<file path="src/rtl/event_hs_receiver_if.sv">
// Per-channel event handshake bundle between an event source and the receiver.
// Ports: req_in (source -> receiver), ack_out and busy_o (receiver -> source).
// master = event source side, slave = event_hs_receiver side.
interface event_hs_receiver_if #(
  parameter int NUM_CH = 4
);
  logic [NUM_CH-1:0] req_in;   // per-channel sysReq event level
  logic [NUM_CH-1:0] ack_out;  // per-channel registered ack
  logic [NUM_CH-1:0] busy_o;   // per-channel receiver busy (not IDLE)

  modport master (
    output req_in,
    input  ack_out,
    input  busy_o
  );

  modport slave (
    input  req_in,
    output ack_out,
    output busy_o
  );
endinterface

</file>
<file path="src/rtl/event_hs_receiver.sv">
// Multi-channel event handshake receiver: each channel acks its sysReq level
//   immediately, after programmable rise/fall delays, or not at all (no-ack mode),
//   counts clean handshakes, and reports the first protocol/timeout error.
// Ports: clk, rst_n (async active-low); hs (req_in/ack_out/busy_o bundle);
//   mode_i, rise_dly_i, fall_dly_i latched per channel at handshake start;
//   to_thresh_i timeout in units of 4096 cycles (0 = off); hs_cnt_o packed
//   per-channel counters; err_vld_o/err_type_o/err_ch_o sticky error record,
//   cleared by err_clr_i.
// Latency: ack 1 cycle after req sampled high (immediate) or rise_dly+1 (delayed).
// Backpressure: none; channels are fully independent, only the error record is shared.
// Build option: define EVENT_HS_TIMEOUT_EN to include the per-channel timeout
//   timers; without it to_thresh_i is ignored and no timeout error exists.
module event_hs_receiver #(
  parameter  int NUM_CH = 4,
  parameter  int DLY_W  = 8,
  parameter  int CNT_W  = 16,
  parameter  int TO_W   = 16,
  localparam int CH_W   = (NUM_CH > 1) ? $clog2(NUM_CH) : 1
) (
  input  logic                    clk,
  input  logic                    rst_n,
  event_hs_receiver_if.slave      hs,
  input  logic [1:0]              mode_i,
  input  logic [DLY_W-1:0]        rise_dly_i,
  input  logic [DLY_W-1:0]        fall_dly_i,
  input  logic [TO_W-1:0]         to_thresh_i,
  output logic [NUM_CH*CNT_W-1:0] hs_cnt_o,
  output logic                    err_vld_o,
  output logic [1:0]              err_type_o,
  output logic [CH_W-1:0]         err_ch_o,
  input  logic                    err_clr_i
);

  typedef enum logic [2:0] {
    S_IDLE,
    S_RISE_WAIT,
    S_ACKED,
    S_FALL_WAIT,
    S_NOACK,
    S_RECOVER
  } state_t;

  localparam logic [1:0] MODE_DLY   = 2'b01;
  localparam logic [1:0] MODE_NOACK = 2'b10;
  localparam logic [1:0] ERR_PROT   = 2'b01;
  localparam logic [1:0] ERR_TO     = 2'b10;

  wire [NUM_CH-1:0]       ack_vec;
  wire [NUM_CH-1:0]       busy_vec;
  wire [NUM_CH-1:0]       perr_vec;   // protocol error pulse per channel
  wire [NUM_CH-1:0]       to_vec;     // timeout error pulse per channel
  wire [NUM_CH*CNT_W-1:0] cnt_vec;

  assign hs.ack_out = ack_vec;
  assign hs.busy_o  = busy_vec;
  assign hs_cnt_o   = cnt_vec;

`ifndef EVENT_HS_TIMEOUT_EN
  // Threshold has no consumer when the timers are compiled out.
  logic unused_to_thresh;
  assign unused_to_thresh = ^to_thresh_i;
`endif

  // ---------------------------------------------------------------------------
  // Per-channel handshake engine
  // ---------------------------------------------------------------------------
  for (genvar g = 0; g < NUM_CH; g++) begin : g_ch
    state_t           state_q, state_d;
    logic [DLY_W-1:0] dcnt_q, dcnt_d;   // rise/fall delay countdown
    logic [DLY_W-1:0] fdly_q, fdly_d;   // fall delay captured at handshake start
    logic             imm_q, imm_d;     // captured immediate mode: fall delay ignored
    logic             rec_q, rec_d;     // second RECOVER cycle marker
    logic             errf_q, errf_d;   // current handshake hit an error
    logic             ack_q, ack_d;
    logic [CNT_W-1:0] cnt_q, cnt_d;
    logic             req;
    logic             to_hit;
    logic             perr;

    assign req = hs.req_in[g];

`ifdef EVENT_HS_TIMEOUT_EN
    // Timer counts cycles since the IDLE exit edge (that edge counts as 1) and
    // runs only while req stays high; it fires once when the count reaches
    // to_thresh_i*4096, then stops so the error is not raised again.
    localparam int TMR_W = TO_W + 12;
    logic [TMR_W-1:0] tmr_q;
    logic             run_q;
    logic [TMR_W-1:0] tmr_lim;
    logic             tmr_start;

    assign tmr_lim   = {to_thresh_i, 12'd0};
    assign tmr_start = (state_q == S_IDLE) && req;
    assign to_hit    = run_q && req && (to_thresh_i != '0) &&
                       (tmr_q == tmr_lim - TMR_W'(1));

    always_ff @(posedge clk or negedge rst_n) begin
      if (!rst_n) begin
        tmr_q <= '0;
        run_q <= 1'b0;
      end else if (tmr_start) begin
        tmr_q <= TMR_W'(1);
        run_q <= 1'b1;
      end else if (run_q) begin
        if (!req || to_hit) begin
          run_q <= 1'b0;
        end else begin
          tmr_q <= tmr_q + TMR_W'(1);
        end
      end
    end
`else
    assign to_hit = 1'b0;
`endif

    // Next-state and output logic
    always_comb begin
      state_d = state_q;
      dcnt_d  = dcnt_q;
      fdly_d  = fdly_q;
      imm_d   = imm_q;
      rec_d   = rec_q;
      errf_d  = errf_q;
      ack_d   = ack_q;
      cnt_d   = cnt_q;
      perr    = 1'b0;

      unique case (state_q)
        S_IDLE: begin
          if (req) begin
            errf_d = 1'b0;
            fdly_d = fall_dly_i;
            if (mode_i == MODE_NOACK) begin
              imm_d   = 1'b0;
              state_d = S_NOACK;
            end else if (mode_i == MODE_DLY) begin
              imm_d = 1'b0;
              if (rise_dly_i == '0) begin
                ack_d   = 1'b1;
                state_d = S_ACKED;
              end else begin
                dcnt_d  = rise_dly_i;
                state_d = S_RISE_WAIT;
              end
            end else begin
              // 00 and the reserved 11 encoding both ack immediately.
              imm_d   = 1'b1;
              ack_d   = 1'b1;
              state_d = S_ACKED;
            end
          end
        end

        S_RISE_WAIT: begin
          if (!req) begin
            // Source withdrew the event before we acked it.
            perr    = 1'b1;
            errf_d  = 1'b1;
            state_d = S_RECOVER;
          end else if (to_hit) begin
            errf_d  = 1'b1;
            state_d = S_NOACK;
          end else if (dcnt_q <= DLY_W'(1)) begin
            ack_d   = 1'b1;
            state_d = S_ACKED;
          end else begin
            dcnt_d = dcnt_q - DLY_W'(1);
          end
        end

        S_ACKED: begin
          if (!req) begin
            state_d = S_FALL_WAIT;
            if (imm_q || (fdly_q == '0)) begin
              // Drop ack now; FALL_WAIT then passes straight to RECOVER.
              ack_d  = 1'b0;
              dcnt_d = '0;
            end else begin
              dcnt_d = fdly_q;
            end
          end else if (to_hit) begin
            errf_d  = 1'b1;
            ack_d   = 1'b0;
            state_d = S_NOACK;
          end
        end

        S_FALL_WAIT: begin
          if (dcnt_q <= DLY_W'(1)) begin
            ack_d   = 1'b0;
            state_d = S_RECOVER;
          end else begin
            dcnt_d = dcnt_q - DLY_W'(1);
          end
        end

        S_NOACK: begin
          if (!req) begin
            state_d = S_RECOVER;
          end else if (to_hit) begin
            errf_d = 1'b1;
          end
        end

        S_RECOVER: begin
          if (rec_q) begin
            rec_d   = 1'b0;
            state_d = S_IDLE;
            if (!errf_q && (cnt_q != '1)) begin
              cnt_d = cnt_q + CNT_W'(1);
            end
          end else begin
            rec_d = 1'b1;
          end
        end

        default: begin
          state_d = S_IDLE;
          ack_d   = 1'b0;
        end
      endcase
    end

    always_ff @(posedge clk or negedge rst_n) begin
      if (!rst_n) begin
        state_q <= S_IDLE;
        dcnt_q  <= '0;
        fdly_q  <= '0;
        imm_q   <= 1'b0;
        rec_q   <= 1'b0;
        errf_q  <= 1'b0;
        ack_q   <= 1'b0;
        cnt_q   <= '0;
      end else begin
        state_q <= state_d;
        dcnt_q  <= dcnt_d;
        fdly_q  <= fdly_d;
        imm_q   <= imm_d;
        rec_q   <= rec_d;
        errf_q  <= errf_d;
        ack_q   <= ack_d;
        cnt_q   <= cnt_d;
      end
    end

    assign ack_vec[g]                 = ack_q;
    assign busy_vec[g]                = (state_q != S_IDLE);
    assign perr_vec[g]                = perr;
    assign to_vec[g]                  = to_hit;
    assign cnt_vec[g*CNT_W +: CNT_W]  = cnt_q;
  end

  // ---------------------------------------------------------------------------
  // Shared error record: first error wins, lowest channel wins a tie
  // ---------------------------------------------------------------------------
  logic            new_err;
  logic [1:0]      new_type;
  logic [CH_W-1:0] new_ch;

  // Scan from the top so the lowest active channel is the last one written.
  always_comb begin
    new_err  = 1'b0;
    new_type = 2'b00;
    new_ch   = '0;
    for (int i = NUM_CH - 1; i >= 0; i--) begin
      if (perr_vec[i] || to_vec[i]) begin
        new_err  = 1'b1;
        new_type = perr_vec[i] ? ERR_PROT : ERR_TO;
        new_ch   = CH_W'(i);
      end
    end
  end

  always_ff @(posedge clk or negedge rst_n) begin
    if (!rst_n) begin
      err_vld_o  <= 1'b0;
      err_type_o <= 2'b00;
      err_ch_o   <= '0;
    end else if (new_err && (!err_vld_o || err_clr_i)) begin
      // A clear in the same cycle as a new error still keeps the new one.
      err_vld_o  <= 1'b1;
      err_type_o <= new_type;
      err_ch_o   <= new_ch;
    end else if (err_clr_i) begin
      err_vld_o  <= 1'b0;
      err_type_o <= 2'b00;
      err_ch_o   <= '0;
    end
  end

endmodule

</file>
<file path="src/flat_wrapper.sv">
// flat-port wrapper written by rule: the top's interface ports become plain ports
module event_hs_receiver_flat 
#(
  parameter  int NUM_CH = 4,
  parameter  int DLY_W  = 8,
  parameter  int CNT_W  = 16,
  parameter  int TO_W   = 16,
  localparam int CH_W   = (NUM_CH > 1) ? $clog2(NUM_CH) : 1
)
  (clk, rst_n, mode_i, rise_dly_i, fall_dly_i, to_thresh_i, hs_cnt_o, err_vld_o, err_type_o, err_ch_o, err_clr_i, hs_req_in, hs_ack_out, hs_busy_o);
  event_hs_receiver_if #(.NUM_CH(NUM_CH)) hs_i ();
  input  logic clk;
  input  logic rst_n;
  input  logic [1:0] mode_i;
  input  logic [DLY_W-1:0] rise_dly_i;
  input  logic [DLY_W-1:0] fall_dly_i;
  input  logic [TO_W-1:0] to_thresh_i;
  output logic [NUM_CH*CNT_W-1:0] hs_cnt_o;
  output logic err_vld_o;
  output logic [1:0] err_type_o;
  output logic [CH_W-1:0] err_ch_o;
  input  logic err_clr_i;
  input wire logic [$bits(hs_i.req_in)-1:0] hs_req_in;
  output wire logic [$bits(hs_i.ack_out)-1:0] hs_ack_out;
  output wire logic [$bits(hs_i.busy_o)-1:0] hs_busy_o;
  assign hs_i.req_in = hs_req_in;
  assign hs_ack_out = hs_i.ack_out;
  assign hs_busy_o = hs_i.busy_o;
  event_hs_receiver #(.NUM_CH(NUM_CH), .DLY_W(DLY_W), .CNT_W(CNT_W), .TO_W(TO_W)) u_core (.clk(clk), .rst_n(rst_n), .hs(hs_i), .mode_i(mode_i), .rise_dly_i(rise_dly_i), .fall_dly_i(fall_dly_i), .to_thresh_i(to_thresh_i), .hs_cnt_o(hs_cnt_o), .err_vld_o(err_vld_o), .err_type_o(err_type_o), .err_ch_o(err_ch_o), .err_clr_i(err_clr_i));
endmodule
</file>
<file path="config.mk">
export PLATFORM = asap7
export DESIGN_NAME = event_hs_receiver_flat
export DESIGN_NICKNAME = d
export VERILOG_FILES = /design/src/rtl/event_hs_receiver_if.sv /design/src/rtl/event_hs_receiver.sv /design/src/flat_wrapper.sv
export SDC_FILE = /design/constraint.sdc
export NUM_CORES = 1
export LEC_CHECK = 0
export ABC_AREA = 1
export BUFFER_PORTS_ARGS = -buffer_cell BUFx2_ASAP7_75t_R
export CAP_MARGIN = 20
export CORE_MARGIN = 1.2
export CORE_UTILIZATION = 33
export CORNER = WC
export CTS_BUF_LIST = BUFx16f_ASAP7_75t_R
export DETAILED_ROUTE_END_ITERATION = 10
export GPL_ROUTABILITY_DRIVEN = 0
export SLEW_MARGIN = 20
export SYNTH_ARGS = -nofsm -noshare
export SYNTH_HDL_FRONTEND = slang
export SYNTH_SLANG_ARGS = --single-unit
</file>
<file path="constraint.sdc">
# times in ps, capacitances in fF
create_clock -name clk -period 620 [get_ports clk]
set_input_delay 124 -clock clk [delete_from_list [all_inputs] [get_ports clk]]
set_output_delay 124 -clock clk [all_outputs]
set_load 2 [all_outputs]
</file>
* Yosys cells after proc, flatten, opt, wreduce, memory -nomap -nowiden
Index checks and enable logic that the tools add are counted.
** Storage, ports and cells
- Memory bits (read-only) :: 0
- Latch bits :: 0
- Output and inout port bits :: 77
- Register bits after elaboration :: 161
- Input port bits :: 41
- Memories :: 0
- Memory bits (writable) :: 0
** Operators by class
- Bitwise operators :: 4
- Shift-type cells :: 0
- Reductions and logical operators :: 65
- Equal/unequal tests :: 82
- $lt $le $gt $ge :: 4
- Add/sub/neg operators :: 8
- Divide/modulo/power cells :: 0
- Muxes and demuxes :: 136
- $mul :: 0
** Operator list (number)
- 8-bit two-way mux :: 23
- 8-bit one-hot mux with 4 select lines :: 4
- 3-bit two-way mux :: 30
- 3-bit one-hot mux with 6 select lines :: 4
- 16-bit by 1-bit adder with 16-bit output, second input constant :: 4
- 16-bit inequality test, second input constant :: 4
- 1-bit two-way mux :: 59
- 2-bit inequality test, second input constant :: 28
- 8-bit logical NOT :: 5
- 2-bit by 1-bit inequality test with 1-bit output, second input constant :: 20
- 9-bit AND reduction :: 4
- 8-bit by 1-bit <= comparator with 1-bit output, second input constant :: 4
- 8-bit by 1-bit subtractor with 8-bit output, second input constant :: 4
- 7-bit AND reduction :: 4
- 3-bit by 2-bit == test with 1-bit output, second input constant :: 8
- 3-bit == test, second input constant :: 8
- 3-bit by 2-bit inequality test with 1-bit output, second input constant :: 8
- 3-bit AND reduction :: 8
- 6-bit AND reduction :: 4
- 1-bit one-hot mux with 5 select lines :: 4
- 2-bit two-way mux :: 8
- 4-bit nonzero test :: 4
- 3-bit by 1-bit == test with 1-bit output, second input constant :: 4
- 3-bit logical NOT :: 4
- 11 further kinds :: 42

* Longest topological paths before layout
Gate-level depths: netlist of the first run.
- Depth in word-level cells :: 8
- Depth in mapped cells :: 10
- Depth with buffers taken out :: 9

* Worst setup path before layout of the first run
No wires, ideal clock.
- Path kind :: register to register
- Start point :: reg u_core.g_ch[3].state_q[2]
- End point :: reg u_core.g_ch[3].cnt_q[9]
- Library setup time :: 34.4 ps
- Buffers on the path :: 0
- Data arrival time :: 413.0 ps
- Cell stages (with the launch flop) :: 9
- Path slack :: 172.6 ps
- Clock period less this slack :: 447.4 ps
- Path through :: DFFASRHQNx1 > INVx2 > NAND2x2 > NOR2x2 > NAND2x2 > INVx2 > NAND2x2 > NOR2x2 > XOR2x2
** On the way
- Cells in the longest elaborated chain, start to end :: 2
** RTL lines
- from (decl) :: line event_hs_receiver.sv:68 : state_t state_q, state_d;
- from (signal assigned) :: line event_hs_receiver.sv:235 : state_q <= state_d;
- 3-bit == test :: line event_hs_receiver.sv:128 : unique case (state_q)
- 3-bit AND reduction (no line)
- to (signal assigned) :: line event_hs_receiver.sv:242 : cnt_q <= cnt_d;
- to (decl) :: line event_hs_receiver.sv:75 : logic [CNT_W-1:0] cnt_q, cnt_d;
Every way passes these cells.
A chain may end at the register's enable or synchronous reset.

* Worst setup path after layout of the first run
- Start point :: reg u_core.g_ch[2].cnt_q[0]
- End point :: reg u_core.g_ch[2].cnt_q[8]
** On the way
- Cells in the longest elaborated chain, start to end :: 3
** RTL lines (line)
- from (decl) :: event_hs_receiver.sv:75
- from (signal assigned) :: event_hs_receiver.sv:242
- parallel branches: the longest is 3 deep, another holds 16-bit by 1-bit adder with 16-bit output
Parallel ways; which one is timed is not known.

==> flow_metrics.env, run 1 <==
export IMPL_finalNonFillerCells=1743
export IMPL_antenna_cells=0
export IMPL_syn_to_final_growth_pct=13.9
export IMPL_critical_path_buf_inv_count=2
export IMPL_netlist_instances=1304
export IMPL_cts_buffers_inserted=17
export IMPL_nFillCells=2486
export IMPL_async_flop_share=1.00
export IMPL_rsz0062_at_grt="false"
export IMPL_yosys_area_top_type="DFFASRHQNx1"
export IMPL_rows=83
export IMPL_worst_slack_ps=88.2
export IMPL_cts_hold_fix_buffers=0
export IMPL_min_path_type="primary input to asynchronous set/reset pin"
export IMPL_grt_pass1_vias=10700
export IMPL_dpl_hpwl_mm=2.67
export IMPL_grt_pass1_wl_mm=5.50
export IMPL_synth_seq_area_share=0.354
export IMPL_power_density_nw_per_um2=7660
export IMPL_netlist_area_um2=170
export IMPL_final_min_clock_period_ps=532
export IMPL_cp_common_cell="NOR2x2"
export IMPL_synth_seq_cells=159
export IMPL_cts_tree="done"
export IMPL_die_w_um=25.1
export IMPL_fin_skew_ps=9.06
export IMPL_drc=0
export IMPL_final_common_cell="INVx1"
export IMPL_ys_warn_count=1
export IMPL_pin_count=118
export IMPL_wl_per_cell_um=1.98
export IMPL_grt_max_degree=70
export IMPL_dr_pass1_iters=4
export IMPL_cp_cell_sequence="NOR2x2, NAND2x2, NOR2x2, INVx1, OAI21x1, BUFx2, NOR2x1, AOI21x1"
export IMPL_detail_route_antenna_nets=0
export IMPL_cts_setup_buffers=0
export IMPL_required_ps=670
export IMPL_synth_top_cells_by_area="DFFASRHQNx1 (35%), OAI21x1 (11%), NOR2x1 (9.1%)"
export IMPL_dieHeight_um=25.1
export IMPL_yosys_cell_types_count=41
export IMPL_clkTransAtPathRegs_ps=18
export IMPL_routed_wl_mm=3.45
export IMPL_maxSlewViolCount=0
export IMPL_via_per_inst=6.56
export IMPL_timing_max_cap_violations=0
export IMPL_final_cell_mix="INVx1 (180), NOR2x1 (177), NAND2x1 (175)"
export IMPL_final_setup_tns_ps=0
export IMPL_num_vias=11400
export IMPL_cts_root_buf="BUFx16f"
export IMPL_core_um2=507
export IMPL_layout_nets=1607
export IMPL_critical_path_slowest_cell="DFFASRHQNx1"
export IMPL_path_delay_family="simple AND/OR/NAND/NOR gates"
export IMPL_p_leak_nw=1910
export IMPL_dp_worst_setup_slack_ps=82.5
export IMPL_synth_top_cell_area_share=0.354
export IMPL_port_buffers=100
export IMPL_start_util=0.336
export IMPL_clk_latency_ps=88
export IMPL_gr_total_overflow=0
export IMPL_synthFlopType="DFFASRHQNx1"
export IMPL_path_class="flip-flop to flip-flop"
export IMPL_fin_hold_ws_ps=56.9
export IMPL_min_period_over_period=0.858
export IMPL_ctsHtreeMaxLevel=4
export IMPL_cpPeakStageDelay_ps=121
export IMPL_start_kind="flip-flop"
export IMPL_cp_arrival_ps=582
export IMPL_endpoint_kind="flip-flop"
export IMPL_dp_cells=1713
export IMPL_numClockSinks=159
export IMPL_cts_buffer_depth=2
export IMPL_slew_headroom=0.402
export IMPL_die_area_um2=631
export IMPL_finalHoldViolCount=0
export IMPL_max_freq_ghz=1.88
export IMPL_cts_resized_gates=0
export IMPL_grt_use_total=0.0675
export IMPL_fin_total_pwr_mw=1.49
export IMPL_syn_area_per_cell_um2=0.131
export IMPL_status="finished clean"
export IMPL_critPathMaxFanout=14
export IMPL_drtIter0Drc=180
export IMPL_drive_gt1_frac=0.230
export IMPL_max_vdd_ir_drop_uv=2160
export IMPL_worst_slew_pin_slew_ps=191
export IMPL_setup_viol=0
sequential cells by signal, summed over array words and instances (netlist names):
signal               cells
u_core.g_ch.cnt_q       64
u_core.g_ch.dcnt_q      32
u_core.g_ch.fdly_q      32
u_core.g_ch.state_q     12
u_core.g_ch.ack_q        4
u_core.g_ch.errf_q       4
u_core.g_ch.imm_q        4
u_core.g_ch.rec_q        4
u_core.err_ch_o          2
u_core.err_vld_o         1
synthesized netlist by cell type, types with 2 or more instances:
cell type / instances
AND2x2: 46
AND3x1: 45
AND4x1: 5
AO21x1: 54
AO32x1: 2
AOI211x1: 2
AOI21x1: 45
AOI22x1: 3
BUFx2: 16
BUFx3: 8
BUFx4f: 2
BUFx6f: 7
DFFASRHQNx1: 159
INVx1: 180
INVx2: 15
INVx3: 3
NAND2x1: 175
NAND2x2: 26
NAND3x1: 29
NAND3x2: 6
NOR2x1: 177
NOR2x2: 10
NOR3x1: 10
OA21x2: 44
OAI21x1: 161
OAI22x1: 3
OR2x2: 3
OR4x1: 2
XNOR2x2: 4
XOR2x2: 51
final timing paths:
| path | from | to | slack, ps | cells past startpoint |
|---|---|---|---|---|
| setup / recovery | u_core.g_ch[2].cnt_q[0] | u_core.g_ch[2].cnt_q[8] | 88 | 8 |
| hold / removal | rst_n | u_core.g_ch[3].fdly_q[7] | 57 | 1 |
| setup reg to reg | u_core.g_ch[2].cnt_q[0] | u_core.g_ch[2].cnt_q[8] | 88 | 8 |
| hold reg to reg | u_core.err_ch_o[1] | u_core.err_ch_o[1] | 83 | 1 |
| max in group asynchronous | rst_n | u_core.g_ch[0].ack_q | 399 | 2 |
| min in group clk | fall_dly_i[6] | u_core.g_ch[3].fdly_q[6] | 79 | 2 |
routing by layer:
metal  global-route usage  routed length [um]  up-vias
M7                      0                   0        -
M6                      0                   0        0
M5                 0.0207                 100        0
M4                 0.0200                 210       84
M3                  0.135                1720      389
M2                  0.154                1420     6487
M1                      -                   -     4481
where the power goes:
part	switching [mW]	internal, mW	leakage (nW)
clock network	0.107	0.153	134
registers	0.0921	0.312	345
logic	0.497	0.322	1430
metrics by stage:
| stage | cell area [um2] | utilization |
|---|---|---|
| floorplan | 177 | - |
| global placement | 188 | 0.370 |
| detailed placement | 188 | 0.370 |
| CTS | 194 | 0.382 |
| global route | 194 | 0.382 |
| finish | 194 | 0.382 |
final cells by class:
class | instances | area (um2) | share of cell area
clock buffers | 17 | 5.45 | 0.0281
clock inverters | 13 | 0.962 | 0.00496
inverters | 200 | 9.20 | 0.0474
multi-input cells | 909 | 97.3 | 0.502
flip-flops and latches | 159 | 60.3 | 0.311
well taps | 166 | 4.84 | 0.0250
tie cells | 160 | 7.00 | 0.0361
repair buffers | 119 | 8.88 | 0.0458
kinds of logic after synthesis:
family,count (synthesis),synth area share
simple gates,537,0.313
compound gates,317,0.207
buf+inv,234,0.0739
flops,159,0.354
xor+xnor,55,0.0518
other cells,2,0.000514
Power figures use the tool's default switching activity.
==> run 2: changes to the inputs <==
CTS_BUF_LIST = BUFx4_ASAP7_75t_R BUFx8_ASAP7_75t_R BUFx16f_ASAP7_75t_R   (was BUFx16f_ASAP7_75t_R)
clock period = 555 ps   (was 620 ps; I/O delays follow)
==> flow_metrics.env, run 2 (synthesis results as in run 1) <==
export IMPL_intPower_uw=900
export IMPL_maxSlewViolCount=0
export IMPL_antenna_cells=0
export IMPL_pin_count=118
export IMPL_die_area_um2=631
export IMPL_cts_hold_fix_buffers=0
export IMPL_core_um2=507
export IMPL_max_vdd_ir_drop_uv=2540
export IMPL_start_util=0.336
export IMPL_clkTransAtPathRegs_ps=19
export IMPL_dr_pass1_iters=4
export IMPL_clk_latency_ps=121
export IMPL_reg_top3="u_core.g_ch.cnt_q x64, u_core.g_ch.dcnt_q x32, u_core.g_ch.fdly_q x32"
export IMPL_via_per_inst=6.50
export IMPL_routed_wl_mm=3.43
export IMPL_timing_max_cap_violations=0
export IMPL_die_w_um=25.1
export IMPL_worst_slew_pin_slew_ps=174
export IMPL_wl_per_cell_um=1.95
export IMPL_dp_cells=1721
export IMPL_fin_skew_ps=11.4
export IMPL_grt_max_degree=70
export IMPL_comb_power_share=0.552
export IMPL_power_density_nw_per_um2=8590
export IMPL_rows=83
export IMPL_final_cell_mix="INVx1 (180), NOR2x1 (177), NAND2x1 (175)"
export IMPL_final_min_clock_period_ps=536
export IMPL_cts_root_buf="BUFx8"
export IMPL_rsz0062_at_grt="false"
export IMPL_largest_register_ffs=64
export IMPL_gr_total_overflow=0
export IMPL_switchingPower_uw=774
export IMPL_endpoint_kind="primary output"
export IMPL_drtIter0Drc=182
export IMPL_status="finished clean"
export IMPL_ctsHtreeMaxLevel=4
export IMPL_port_buffers=100
export IMPL_critPathMaxFanout=8
export IMPL_min_path_type="primary input to asynchronous set/reset pin"
export IMPL_setup_viol=0
export IMPL_detail_route_antenna_nets=0
export IMPL_path_class="flip-flop to primary output"
export IMPL_switching_share=0.462
export IMPL_grt_use_total=0.0681
export IMPL_max_freq_ghz=1.87
export IMPL_cts_tree="done"
export IMPL_worst_slack_ps=19.2
export IMPL_drc=0
export IMPL_dp_worst_setup_slack_ps=48.6
export IMPL_final_setup_tns_ps=0
export IMPL_finalHoldViolCount=0
export IMPL_pwr_share_seq=0.269
export IMPL_dpl_hpwl_mm=2.67
export IMPL_reg2reg_to="u_core.g_ch[0].cnt_q[5]"
export IMPL_fin_total_pwr_mw=1.68
export IMPL_grt_pass1_vias=10600
export IMPL_cts_buffers_inserted=17
export IMPL_largest_register="u_core.g_ch.cnt_q"
export IMPL_nFillCells=2504
export IMPL_numClockSinks=159
export IMPL_syn_to_final_growth_pct=14.7
export IMPL_p_leak_nw=1940
export IMPL_slew_headroom=0.455
export IMPL_rrSetupSlack_ps=51
export IMPL_required_ps=444
export IMPL_cts_buffer_depth=2
export IMPL_power_frac_clock=0.179
export IMPL_layout_nets=1618
export IMPL_dieHeight_um=25.1
export IMPL_grt_pass1_wl_mm=5.52
export IMPL_final_common_cell="INVx1"
export IMPL_r2r_start="u_core.g_ch[0].state_q[1]"
export IMPL_cp_arrival_ps=425
export IMPL_min_period_over_period=0.965
export IMPL_start_kind="flip-flop"
export IMPL_rr_worst_depth=6
export IMPL_drive_gt1_frac=0.236
export IMPL_num_vias=11400
export IMPL_finalNonFillerCells=1756
## run 2: cell count changes in the layout (fill, tap and decap cells not counted), sizes merged
cell and delta:
INV -2, BUF +15
## run 2: routing by layer
layer,vias to the layer above,wire (um),global-route usage
M7,-,0,0
M6,0,0,0
M5,0,91,0.0197
M4,87,218,0.0191
M3,422,1710,0.137
M2,6394,1410,0.157
M1,4505,-,-
## run 2: cell type report
| cell class | instances | area [um2] | area share |
|---|---|---|---|
| Sequential cell | 159 | 60.3 | 0.309 |
| Tie cell | 160 | 7.00 | 0.0358 |
| Inverter | 200 | 9.20 | 0.0471 |
| Timing Repair Buffer | 130 | 9.91 | 0.0508 |
| Clock inverter | 11 | 0.773 | 0.00396 |
| Clock buffer | 21 | 5.93 | 0.0304 |
| Tap cell | 166 | 4.84 | 0.0248 |
| Multi-Input combinational cell | 909 | 97.3 | 0.498 |
## run 2: worst max-delay path, cell delays in order, from the launching register on
cell and delay (ps):
DFFASRHQNx1 148, AND2x4 66, NAND2x2 38, BUFx2 50
## run 2: stage by stage
stage	utilization	instance area [um2]	hold slack [ps]
6_report	0.385	195	9.63
5_1_grt	0.385	195	4.16
4_1_cts	0.384	195	9.85
3_5_place_dp	0.371	188	83.6
3_3_place_gp	0.371	188	83.0
2_1_floorplan	-	177	79.1
## run 2: power groups by stage
stage          combinational (mW)  clock, mW  sequential [mW]
6_report                    0.926      0.300            0.450
5_1_grt                     0.983      0.318            0.458
4_1_cts                     0.925      0.307            0.455
3_5_place_dp                0.923          0            0.458
3_3_place_gp                0.917          0            0.457
2_1_floorplan               0.835          0            0.437
## run 2: timing repair
action,4_1_cts,5_1_grt
gates resized for setup,0,0
setup buffers,0,3
hold endpoints to repair,0,0
endpoints found under the setup margin,0,1
## run 2: how the worst max path moves through the flow
stage / start / end / slack, ps
2_1_floorplan: u_core.g_ch[3].state_q[2] / u_core.g_ch[3].cnt_q[9] / 108
3_3_place_gp: u_core.g_ch[0].state_q[0] / u_core.g_ch[0].cnt_q[5] / 52
3_5_place_dp: u_core.g_ch[0].state_q[0] / u_core.g_ch[0].cnt_q[5] / 49
4_1_cts: u_core.g_ch[0].state_q[0] / hs_busy_o[0] / 6
5_1_grt: u_core.g_ch[2].state_q[1] / hs_busy_o[2] / 3
6_report: u_core.g_ch[2].state_q[1] / hs_busy_o[2] / 19
